==> src/rtl/timing_leak_monitor.sv <==
// Start-to-done latency comparator for the two-copy constant-time multiplier harness.
// Flags a timing leak when the copies' latencies differ or a copy never finishes, and keeps campaign totals.
module timing_leak_monitor #(
   parameter int CNT_WIDTH = 16,
   parameter int TIMEOUT   = 1024,
   parameter int RUN_WIDTH = 16
) (
   input  logic                 clk,
   input  logic                 rst,
   input  logic                 start,
   input  logic                 productDoneOne,
   input  logic                 productDoneTwo,
   output logic [CNT_WIDTH-1:0] cyclesOne,
   output logic [CNT_WIDTH-1:0] cyclesTwo,
   output logic [CNT_WIDTH-1:0] cycleDelta,
   output logic                 timingLeak,
   output logic                 timingLeakDone,
   output logic                 timeout,
   output logic                 busy,
   output logic [RUN_WIDTH-1:0] runCount,
   output logic [RUN_WIDTH-1:0] leakCount
);

   typedef enum logic [1:0] {IDLE = 2'd0, RUN = 2'd1, DONE = 2'd2} state_e;

   localparam logic [CNT_WIDTH-1:0] CNT_MAX     = '1;
   localparam logic [CNT_WIDTH-1:0] TIMEOUT_CNT = CNT_WIDTH'(TIMEOUT);
   localparam logic [RUN_WIDTH-1:0] RUN_MAX     = '1;

   state_e               state_q, state_d;
   logic [CNT_WIDTH-1:0] cnt_q, cnt_d;
   logic                 seen_one_q, seen_one_d;
   logic                 seen_two_q, seen_two_d;
   logic [CNT_WIDTH-1:0] cycles_one_q, cycles_one_d;
   logic [CNT_WIDTH-1:0] cycles_two_q, cycles_two_d;
   logic [CNT_WIDTH-1:0] delta_q, delta_d;
   logic                 leak_q, leak_d;
   logic                 leak_done_q, leak_done_d;
   logic                 timeout_q, timeout_d;
   logic [RUN_WIDTH-1:0] run_cnt_q, run_cnt_d;
   logic [RUN_WIDTH-1:0] leak_cnt_q, leak_cnt_d;

   logic finish;
   logic expired;
   logic leak_now;

   always_ff @(posedge clk) begin
      if (!rst) begin
         state_q      <= IDLE;
         cnt_q        <= '0;
         seen_one_q   <= 1'b0;
         seen_two_q   <= 1'b0;
         cycles_one_q <= '0;
         cycles_two_q <= '0;
         delta_q      <= '0;
         leak_q       <= 1'b0;
         leak_done_q  <= 1'b0;
         timeout_q    <= 1'b0;
         run_cnt_q    <= '0;
         leak_cnt_q   <= '0;
      end else begin
         state_q      <= state_d;
         cnt_q        <= cnt_d;
         seen_one_q   <= seen_one_d;
         seen_two_q   <= seen_two_d;
         cycles_one_q <= cycles_one_d;
         cycles_two_q <= cycles_two_d;
         delta_q      <= delta_d;
         leak_q       <= leak_d;
         leak_done_q  <= leak_done_d;
         timeout_q    <= timeout_d;
         run_cnt_q    <= run_cnt_d;
         leak_cnt_q   <= leak_cnt_d;
      end
   end

   always_comb begin
      state_d      = state_q;
      cnt_d        = cnt_q;
      seen_one_d   = seen_one_q;
      seen_two_d   = seen_two_q;
      cycles_one_d = cycles_one_q;
      cycles_two_d = cycles_two_q;
      delta_d      = delta_q;
      leak_d       = leak_q;
      leak_done_d  = leak_done_q;
      timeout_d    = timeout_q;
      run_cnt_d    = run_cnt_q;
      leak_cnt_d   = leak_cnt_q;
      finish       = 1'b0;
      expired      = 1'b0;
      leak_now     = 1'b0;

      case (state_q)
         IDLE, DONE: begin
            // Done inputs are deliberately ignored until a start is accepted.
            if (start) begin
               state_d      = RUN;
               cnt_d        = {{(CNT_WIDTH-1){1'b0}}, 1'b1};
               seen_one_d   = 1'b0;
               seen_two_d   = 1'b0;
               cycles_one_d = '0;
               cycles_two_d = '0;
               delta_d      = '0;
               leak_d       = 1'b0;
               leak_done_d  = 1'b0;
               timeout_d    = 1'b0;
            end
         end

         RUN: begin
            cnt_d = (cnt_q == CNT_MAX) ? cnt_q : cnt_q + 1'b1;
            if (productDoneOne && !seen_one_q) begin
               cycles_one_d = cnt_q;
               seen_one_d   = 1'b1;
            end
            if (productDoneTwo && !seen_two_q) begin
               cycles_two_d = cnt_q;
               seen_two_d   = 1'b1;
            end

            // A done landing exactly on the timeout cycle still completes the run normally.
            if (seen_one_d && seen_two_d) begin
               finish = 1'b1;
            end else if (cnt_q == TIMEOUT_CNT) begin
               finish  = 1'b1;
               expired = 1'b1;
               if (!seen_one_d) cycles_one_d = CNT_MAX;
               if (!seen_two_d) cycles_two_d = CNT_MAX;
            end

            if (finish) begin
               leak_now    = (cycles_one_d != cycles_two_d) || expired;
               state_d     = DONE;
               leak_done_d = 1'b1;
               leak_d      = leak_now;
               timeout_d   = expired;
               delta_d     = (cycles_one_d >= cycles_two_d) ? cycles_one_d - cycles_two_d
                                                            : cycles_two_d - cycles_one_d;
               if (run_cnt_q != RUN_MAX) run_cnt_d = run_cnt_q + 1'b1;
               if (leak_now && (leak_cnt_q != RUN_MAX)) leak_cnt_d = leak_cnt_q + 1'b1;
            end
         end

         default: state_d = IDLE;
      endcase
   end

   assign cyclesOne      = cycles_one_q;
   assign cyclesTwo      = cycles_two_q;
   assign cycleDelta     = delta_q;
   assign timingLeak     = leak_q;
   assign timingLeakDone = leak_done_q;
   assign timeout        = timeout_q;
   assign busy           = (state_q == RUN);
   assign runCount       = run_cnt_q;
   assign leakCount      = leak_cnt_q;

endmodule

==> config.mk <==
export PLATFORM = asap7
export DESIGN_NAME = timing_leak_monitor
export DESIGN_NICKNAME = d
export VERILOG_FILES = /design/src/rtl/timing_leak_monitor.sv
export SDC_FILE = /design/constraint.sdc
export NUM_CORES = 1
export LEC_CHECK = 0
export BUFFER_PORTS_ARGS = -buffer_cell BUFx2_ASAP7_75t_R
export CAP_MARGIN = 20
export CORE_ASPECT_RATIO = 0.6
export CORE_MARGIN = 1.2
export CORE_UTILIZATION = 60
export CORNER = BC
export DETAILED_ROUTE_END_ITERATION = 16
export PLACE_DENSITY = 0.83
export SETUP_SLACK_MARGIN = 2.0
export SLEW_MARGIN = 20
export SYNTH_ARGS = -nofsm -noshare
export SYNTH_HDL_FRONTEND = slang
export SYNTH_SLANG_ARGS = --single-unit
==> constraint.sdc <==
# times in ps, capacitances in fF
create_clock -name clk -period 546 [get_ports clk]
set_input_delay 54.6 -clock clk [delete_from_list [all_inputs] [get_ports clk]]
set_output_delay 54.6 -clock clk [all_outputs]
set_load 1 [all_outputs]
==> results.cfg, run 1 <==
[status]
status = completed

[sta]
max_freq_mhz = 2151
period_minus_slack_ps = 464.8
hold_viol = 0
worst_pin_slew_ps = 181.6
clock_skew_ps = 6.707
relSlewSlack_pct = 43.25
fin_crit_sh_pct = 85.13
final_max_slew_viol_count = 0
finalSetupTns_ps = 0
final-setup-viol-count = 0
grt_setup_unrepaired = no

[critical_path]
worst_setup_path_start_kind = flop
r2r-end = cycleDelta[13]
path_class = reg2reg
rr_worst_depth = 13
arrival_ps = 510
crit_end = cycleDelta[13]
crit_slowest_cell = DFFHQNx1
required_ps = 591
path_max_fanout = 26
regToRegSetupSlack_ps = 81
r2r_start = cnt_q[0]
crit_chain = AND4x1 > AND5x2 > NAND3x1 > BUFx3 > OA211x2 > OR4x2 > NOR3x2 > AOI221x1 > BUFx3 > OAI21x1 > AO32x1 > XNOR2x2 > AO32x1
cp-end-kind = flop
crit_start = cnt_q[0]
max_stage_delay_ps = 62

[grt]
grt_pass1_wl_mm = 3.788
grt_util_all_layers_pct = 11.60
grt_overflow_total = 0
grt_pass1_vias = 7352
grt_max_degree = 70

[floorplanning]
initial_core_util_pct = 62.62
die_w_um = 19.70
row_count = 37
pin_count = 89
die-area_sq_um = 251.8
coreArea_sq_um = 172.1
die_h_um = 12.78

[worst_hold_path]
hp-class = in2reg

[clocking]
ctsResizeCount = 0
cts_sinks = 103
htree_levels = 3
clk_pin_slew_ps = 30
hold_buffers = 0
cts_tree = built
numCtsBuffers = 9
worstSkewPairLatency_ps = 55
clk_path_buf_depth = 2
postCtsSetupBuffers = 0
root_buffer = BUFx4

[placement]
io_buffers = 88
dp.cells = 1023
place_area_sq_um = 112.4
routabilityCongestion = 0.6143
hpwl_mm = 1.906

[final_layout]
final_common_cell = INVx1
num_antenna_cells = 0
nets = 967
area_delta_synth_final_pct = 6.710
layout_common_cells = 118 x INVx1, 103 x DFFHQNx1, 89 x BUFx2, 80 x AO21x1, 75 x AND2x2
instances_no_fill = 1039
drive_above_1_share_pct = 35.85
fin_area_sq_um = 115.0

[power_and_ir_drop]
power.density_mw_per_mm2 = 6878
peakVddDrop_mv = 2.137
p_leak_nw = 75.44

[yosys]
synthFlopType = DFFHQNx1
yosysUniqueCellTypes = 47
avgSynthCellArea_sq_um = 0.1185
synthTopCellsByArea = DFFHQNx1 28%, AO21x1 6.5%, AND2x2 6.1%
yosys_warnings = 1
syn_inst = 909
synth.top_cell.area_share_pct = 27.87
synth_top_area_cell = DFFHQNx1
syn_area_sq_um = 107.8
ys_ff_latch = 103
yosysSeqAreaShare_pct = 27.87
async_reset_ff_share_pct = 0
synth_nets = 916

[detailed_routing]
num_vias = 8517
viasPerCell = 8.197
drt_iter0_drc = 192
drtAntennaViolNets = 0
drc_errors = 0
wl_per_cell_um = 2.368
first_pass_iters = 4
wirelength_mm = 2.460

[flow_run]
drv_cap = 0
==> logic make-up after synthesis <==
logic type	Yosys count	synth area share (%)
buffers and inverters	173	9.052
XOR/XNOR	35	5.250
adder cells (fa/ha/maj)	19	2.449
flip-flops	103	27.87
AND/OR/NAND/NOR	336	29.41
AO/OA/AOI/OAI	243	25.96
==> state kept, by name, summed over array words and instances, names as in the netlist, 2 cells and up <==
signal,cells
cyclesTwo,16
leakCount,16
cnt_q,16
cyclesOne,16
runCount,16
cycleDelta,16
state_q,2
==> worst min-delay path by stage <==
stage | from | endpoint | slack, ps | depth (start not counted)
after floorplan | cycleDelta[2] | cycleDelta[2] | 34 | 1
after global placement | cycleDelta[3] | cycleDelta[3] | 35 | 1
after detailed placement | cycleDelta[6] | cycleDelta[6] | 35 | 1
after CTS | start | state_q[1] | 20 | 3
after global routing | start | state_q[1] | 19 | 3
final | start | state_q[1] | 21 | 3
==> critical path, delay by kind of cell (launching register included) <==
kind / cells / cell delay (ps)
AND/OR/NAND/NOR: 5 / 149
AO/OA/AOI/OAI: 5 / 147
flip-flops: 1 / 62
buffers and inverters: 2 / 60
XOR/XNOR: 1 / 21
==> synth_stat cells, types with 5 or more instances <==
master,instances
AO21x1,80
AND4x1,11
OAI21x1,13
AND3x1,62
XOR2x2,5
OA21x2,33
OAI22x1,31
NOR2x1,50
OR5x1,6
INVx1,118
OR3x1,32
NAND2x1,50
BUFx6f,6
OA211x2,34
MAJx2,17
OR2x2,23
AO32x1,7
BUFx3,5
DFFHQNx1,103
AND2x2,75
AOI211x1,7
OR4x1,11
AOI21x1,18
BUFx2,42
XNOR2x2,27
==> layer usage <==
layer,global-route usage [%],routed length (um),up-vias
M2,31.61,1011,4495
M7,0,0,-
M1,-,-,3208
M6,0,0,0
M3,19.24,997,748
M5,2.049,47,2
M4,4.121,403,64
==> per-stage QoR <==
stage	util (%)	power, mW	hold WS, ps	setup WS, ps
global route	66.82	0.8089	18.97	72.05
finish	66.82	0.7909	20.71	81.18
detailed placement	65.29	0.6066	35.44	71.02
CTS	66.82	0.7865	20.45	89.17
floorplan	-	0.5798	34.34	139.9
global placement	65.29	0.6049	35.21	78.85
==> layout make-up <==
class,instances,area [sq um]
clock buffer,11,1.429
clock inverter,5,1.210
fill,961,57.10
inverter,118,5.161
multi-input combinational,633,67.97
sequential,103,30.03
tap,74,2.158
timing repair buffer,95,7.028
==> power breakdown <==
part	switching (mW)	total, mW	internal, mW
Clock	0.115	0.191	0.0766
Combinational	0.158	0.298	0.140
Sequential	0.00830	0.302	0.294
(Power assumes the default switching activity.)
==> run 2, diff against run 1 <==
- CELL_PAD_IN_SITES_DETAIL_PLACEMENT: unset -> 0
- CELL_PAD_IN_SITES_GLOBAL_PLACEMENT: unset -> 1
- CORE_UTILIZATION: 60 -> 47
- PLACE_DENSITY: 0.83 -> unset
- PLACE_DENSITY_LB_ADDON: unset -> 0.1
- SLEW_MARGIN: 20 -> unset
==> results.cfg, run 2 (synthesized netlist as in run 1, its figures left out) <==
[sta]
max_freq_mhz = 2162
worst_pin_slew_ps = 184.9
final-setup-viol-count = 0
fin_crit_sh_pct = 84.70
finalSetupTns_ps = 0
period_minus_slack_ps = 462.5
clock_skew_ps = 4.691
grt_setup_unrepaired = no
hold_viol = 0
relSlewSlack_pct = 42.22
final_max_slew_viol_count = 0

[detailed_routing]
drt_iter0_drc = 219
m2_length_mm = 1.199
wirelength_mm = 2.713
drc_errors = 0
viasPerCell = 8.291
first_pass_iters = 4
wl_per_cell_um = 2.586
num_vias = 8697
highest_layer = M6
m4WireLength_um = 335
m3_length_mm = 1.100
drtAntennaViolNets = 0

[floorplanning]
pin_count = 89
die_h_um = 14.13
coreArea_sq_um = 221.1
die_w_um = 21.95
initial_core_util_pct = 48.75
die-area_sq_um = 310.1
row_count = 42

[status]
status = completed

[grt]
grt_pass1_wl_mm = 4.133
grt_util_all_layers_pct = 10.55
grt_max_degree = 70
grt_pass1_vias = 7631
grt_overflow_total = 0

[critical_path]
r2r_start = cnt_q[7]
rr_worst_depth = 14
path_class = reg2reg
regToRegSetupSlack_ps = 84
r2r-end = cycleDelta[13]
max_stage_delay_ps = 62
crit_chain = AND4x1 > AND5x2 > AND3x1 > AOI211x1 > FAx1 > AND3x1 > OR4x1 > AND2x2 > AOI221x1 > BUFx3 > OAI21x1 > AO32x1 > XNOR2x2 > AO32x1
worst_setup_path_start_kind = flop
crit_slowest_cell = DFFHQNx1
required_ps = 598
arrival_ps = 514
cp-end-kind = flop
path_max_fanout = 14

[clocking]
numCtsBuffers = 9
cts_sinks = 103
ctsResizeCount = 0
worstSkewPairLatency_ps = 53
hold_buffers = 0
postCtsSetupBuffers = 0
clk_path_buf_depth = 2
htree_levels = 3
cts_tree = built
clk_pin_slew_ps = 23
root_buffer = BUFx4

[final_layout]
final_common_cell = INVx1
nets = 968
fin_area_sq_um = 114.4
fillers = 1253
layout_common_cells = 118 x INVx1, 103 x DFFHQNx1, 88 x BUFx2, 80 x AO21x1, 75 x AND2x2
multiInputGateArea_sq_um = 67.97
regArea_sq_um = 30.03
area_delta_synth_final_pct = 6.183
drive_above_1_share_pct = 35.85
num_antenna_cells = 0

[worst_hold_path]
worstHoldPathCells = 3
hp-class = in2reg
min_from = start
holdPathEnd = state_q[1]

[power_and_ir_drop]
peakVddDrop_mv = 2.437
power.density_mw_per_mm2 = 6714
p_leak_nw = 75.21

[placement]
routabilityCongestion = 0.5907
io_buffers = 88
place_area_sq_um = 112.7
hpwl_mm = 2.106

[flow_run]
drv_cap = 0
run 2: changes by cell type in the layout (fill, tap and decap cells not counted), sizes merged:
cell and delta:
INV +1, BUF +2, CKINVDC -3
run 2: stage by stage:
step           utilization [%]  cells  setup slack, ps  hold WS (ps)  power (mW)
4_1_cts                  51.76   1049            91.05         18.71      0.7689
3_5_place_dp             51.00   1034            80.15         35.55      0.6104
6_report                 51.76   1049            83.53         21.36      0.7683
2_1_floorplan                -    909            139.9         34.34      0.5798
3_3_place_gp             51.00   1034            88.28         35.22      0.6098
5_1_grt                  51.76   1049            66.37         17.17      0.7904
run 2: worst max path at each step:
| stage | to | slack (ps) | from |
|---|---|---|---|
| floorplan | cycleDelta[9] | 140 | productDoneTwo |
| global placement | cycleDelta[13] | 88 | productDoneOne |
| detailed placement | cycleDelta[13] | 80 | productDoneOne |
| CTS | cycleDelta[13] | 91 | cnt_q[7] |
| global route | cycleDelta[13] | 66 | cnt_q[0] |
| finish | cycleDelta[13] | 84 | cnt_q[7] |
run 2: cell type report:
class	count	area share [%]
multi-input combinational	633	59.40
sequential	103	26.25
timing repair buffer	96	6.218
inverter	118	4.511
tap	84	2.141
clock buffer	12	1.210
clock inverter	3	0.2676
run 2: routing by layer:
metal | track usage (%) | vias up
M1 | - | 3208
M2 | 28.06 | 4767
M3 | 17.57 | 628
M4 | 3.674 | 90
M5 | 2.396 | 4
M6 | 0 | 0
M7 | 0 | -
run 2: critical path, delay by kind of cell (launching register included):
kind / cells / cell delay (ps)
fa+ha+maj: 1 / 38
flops: 1 / 62
compound gates: 5 / 131
buf+inv: 1 / 24
xor+xnor: 1 / 25
simple gates: 6 / 174
run 2: report_power, final:
group,switching (mW),internal (mW),total (mW)
Combinational,0.160,0.140,0.300
Clock,0.101,0.0653,0.166
Sequential,0.00871,0.293,0.302
Total,0.269,0.499,0.768
==> run 3, diff against run 2 <==
- ABC_AREA: unset -> 1
- clock period: 546 -> 455 ps (I/O delays scaled with it)
==> results.cfg, run 3 <==
[clocking]
worstSkewPairLatency_ps = 56
cts_sinks = 103
numCtsBuffers = 9
cts_tree = built
clk_path_buf_depth = 2
ctsResizeCount = 0
postCtsSetupBuffers = 0
clk_pin_slew_ps = 24
htree_levels = 3
hold_buffers = 0
root_buffer = BUFx4

[critical_path]
worst_setup_path_start_kind = flop
required_ps = 495
cp-end-kind = flop
path_class = reg2reg
path_max_fanout = 12
arrival_ps = 474

[yosys]
synth_nets = 1097
yosys_warnings = 1
synth.top_cell.area_share_pct = 24.28
ys_ff_latch = 103
syn_area_sq_um = 123.7
yosysSeqAreaShare_pct = 24.28
synthTopCellsByArea = DFFHQNx1 24%, NAND2x1 10%, AOI21x1 10%
yosysUniqueCellTypes = 37
syn_inst = 1090
avgSynthCellArea_sq_um = 0.1135
synth_top_area_cell = DFFHQNx1
async_reset_ff_share_pct = 0
ys_top_cells_by_count = 178 x INVx1, 148 x NAND2x1, 107 x AOI21x1, 106 x NOR2x1, 103 x DFFHQNx1
synthFlopType = DFFHQNx1
synth.most_common_cell = INVx1

[sta]
fin_crit_sh_pct = 95.50
final_max_slew_viol_count = 0
clock_skew_ps = 5.882
worst_pin_slew_ps = 202.7
finalSetupTns_ps = 0
hold_viol = 0
grt_setup_unrepaired = no
layout_setup_ws_ps = 20.45
final-setup-viol-count = 0
period_minus_slack_ps = 434.5
max_freq_mhz = 2301
relSlewSlack_pct = 36.66

[placement]
place_area_sq_um = 129.1
io_buffers = 88
routabilityCongestion = 0.5960
detailedPlace.worstSlack_ps = 35.61
hpwl_mm = 2.434

[detailed_routing]
m2_length_mm = 1.429
viasPerCell = 7.482
wirelength_mm = 2.975
m3_length_mm = 1.140
m4WireLength_um = 346
first_pass_iters = 4
num_vias = 9368
wl_per_cell_um = 2.376
drtAntennaViolNets = 0
drc_errors = 0
drt_iter0_drc = 151

[grt]
grt_pass1_wl_mm = 4.492
grt_pass1_vias = 7996
grt_overflow_total = 0
grt_max_degree = 60
grt_util_all_layers_pct = 10.37

[final_layout]
fillers = 1456
final_common_cell = INVx1
finalCoreUtilization_pct = 51.58
multiInputGateArea_sq_um = 80.85
drive_above_1_share_pct = 24.87
num_antenna_cells = 0
layout_common_cells = 178 x INVx1, 148 x NAND2x1, 107 x AOI21x1, 106 x NOR2x1, 103 x DFFHQNx1
fin_area_sq_um = 131.0
area_delta_synth_final_pct = 5.881
regArea_sq_um = 30.03
nets = 1164

[floorplanning]
die-area_sq_um = 349.4
pin_count = 89
coreArea_sq_um = 253.9
die_h_um = 14.97
row_count = 45
initial_core_util_pct = 48.72
die_w_um = 23.34

[status]
status = completed

[power_and_ir_drop]
p_leak_nw = 90.30
power.density_mw_per_mm2 = 6158
peakVddDrop_mv = 2.013

[worst_hold_path]
hp-class = in2reg

[flow_run]
drv_cap = 0
## run 3: cell types whose count changed in the layout (fill, tap and decap cells not counted), moves of 30 or more
cell / before / now
OA211x2: 34 / 4
NAND2x1: 50 / 148
OAI21x1: 13 / 73
OR3x1: 32 / 1
AND3x1: 62 / 32
INVx1: 118 / 178
NOR2x1: 50 / 106
AOI21x1: 18 / 107
## run 3: worst max-delay path: stages (launching register included)
cell and delay, ps:
DFFHQNx1 59, NAND2x2 26, NOR2x2 15, NAND2x2 11
NOR2x2 27, NAND2x1 30, NAND2x1 17, INVx1 11
NOR2x1 24, FAx1 24, INVx1 15, NOR2x1 11
OAI21x1 17, NOR2x2 13, NOR2x1 15, NOR2x2 14
NOR2x2 33, AOI21x1 21, OAI21x1 10, AOI21x1 11
## run 3: logic make-up after synthesis
kind of cell / after synthesis / share of synthesized area (%)
simple gates: 411 / 31.71
buf+inv: 228 / 10.36
compound gates: 299 / 27.20
fa+ha+maj: 2 / 0.3300
flops: 103 / 24.28
xor+xnor: 47 / 6.117
## run 3: cell type report
type | count | share of cell area (%)
inverters | 184 | 6.223
repair buffers | 100 | 5.700
clock buffers | 13 | 1.202
clock inverters | 3 | 0.2115
multi-input cells | 759 | 61.73
flip-flops and latches | 103 | 22.93
well taps | 90 | 2.004
## run 3: final timing paths
path	from	end	slack, ps	depth (start not counted)
min	start	state_q[1]	15	3
max	cnt_q[1]	cycleDelta[13]	20	19
max reg2reg	cnt_q[1]	cycleDelta[13]	20	19
min reg2reg	runCount[10]	runCount[10]	43	1
## run 3: report_power, final
group | internal (mW) | switching [mW]
Clock | 0.0898 | 0.122
Combinational | 0.0864 | 0.158
Sequential | 0.346 | 0.00390
## run 3: metal layers
layer | global-route usage, % | vias up | part of all wire (%)
M1 | - | 3628 | -
M2 | 29.25 | 5111 | 48
M3 | 15.78 | 544 | 38
M4 | 4.186 | 85 | 12
M5 | 2.016 | 0 | 1.9
M6 | 0 | 0 | 0
M7 | 0 | - | 0
## run 3: per-stage QoR
| stage | power (mW) | cells | hold WS (ps) |
|---|---|---|---|
| global route | 0.8307 | 1252 | 10.64 |
| CTS | 0.8100 | 1252 | 12.98 |
| finish | 0.8066 | 1252 | 14.61 |
| floorplan | 0.5867 | 1090 | 40.36 |
| detailed placement | 0.6083 | 1236 | 41.56 |
| global placement | 0.6085 | 1236 | 42.29 |
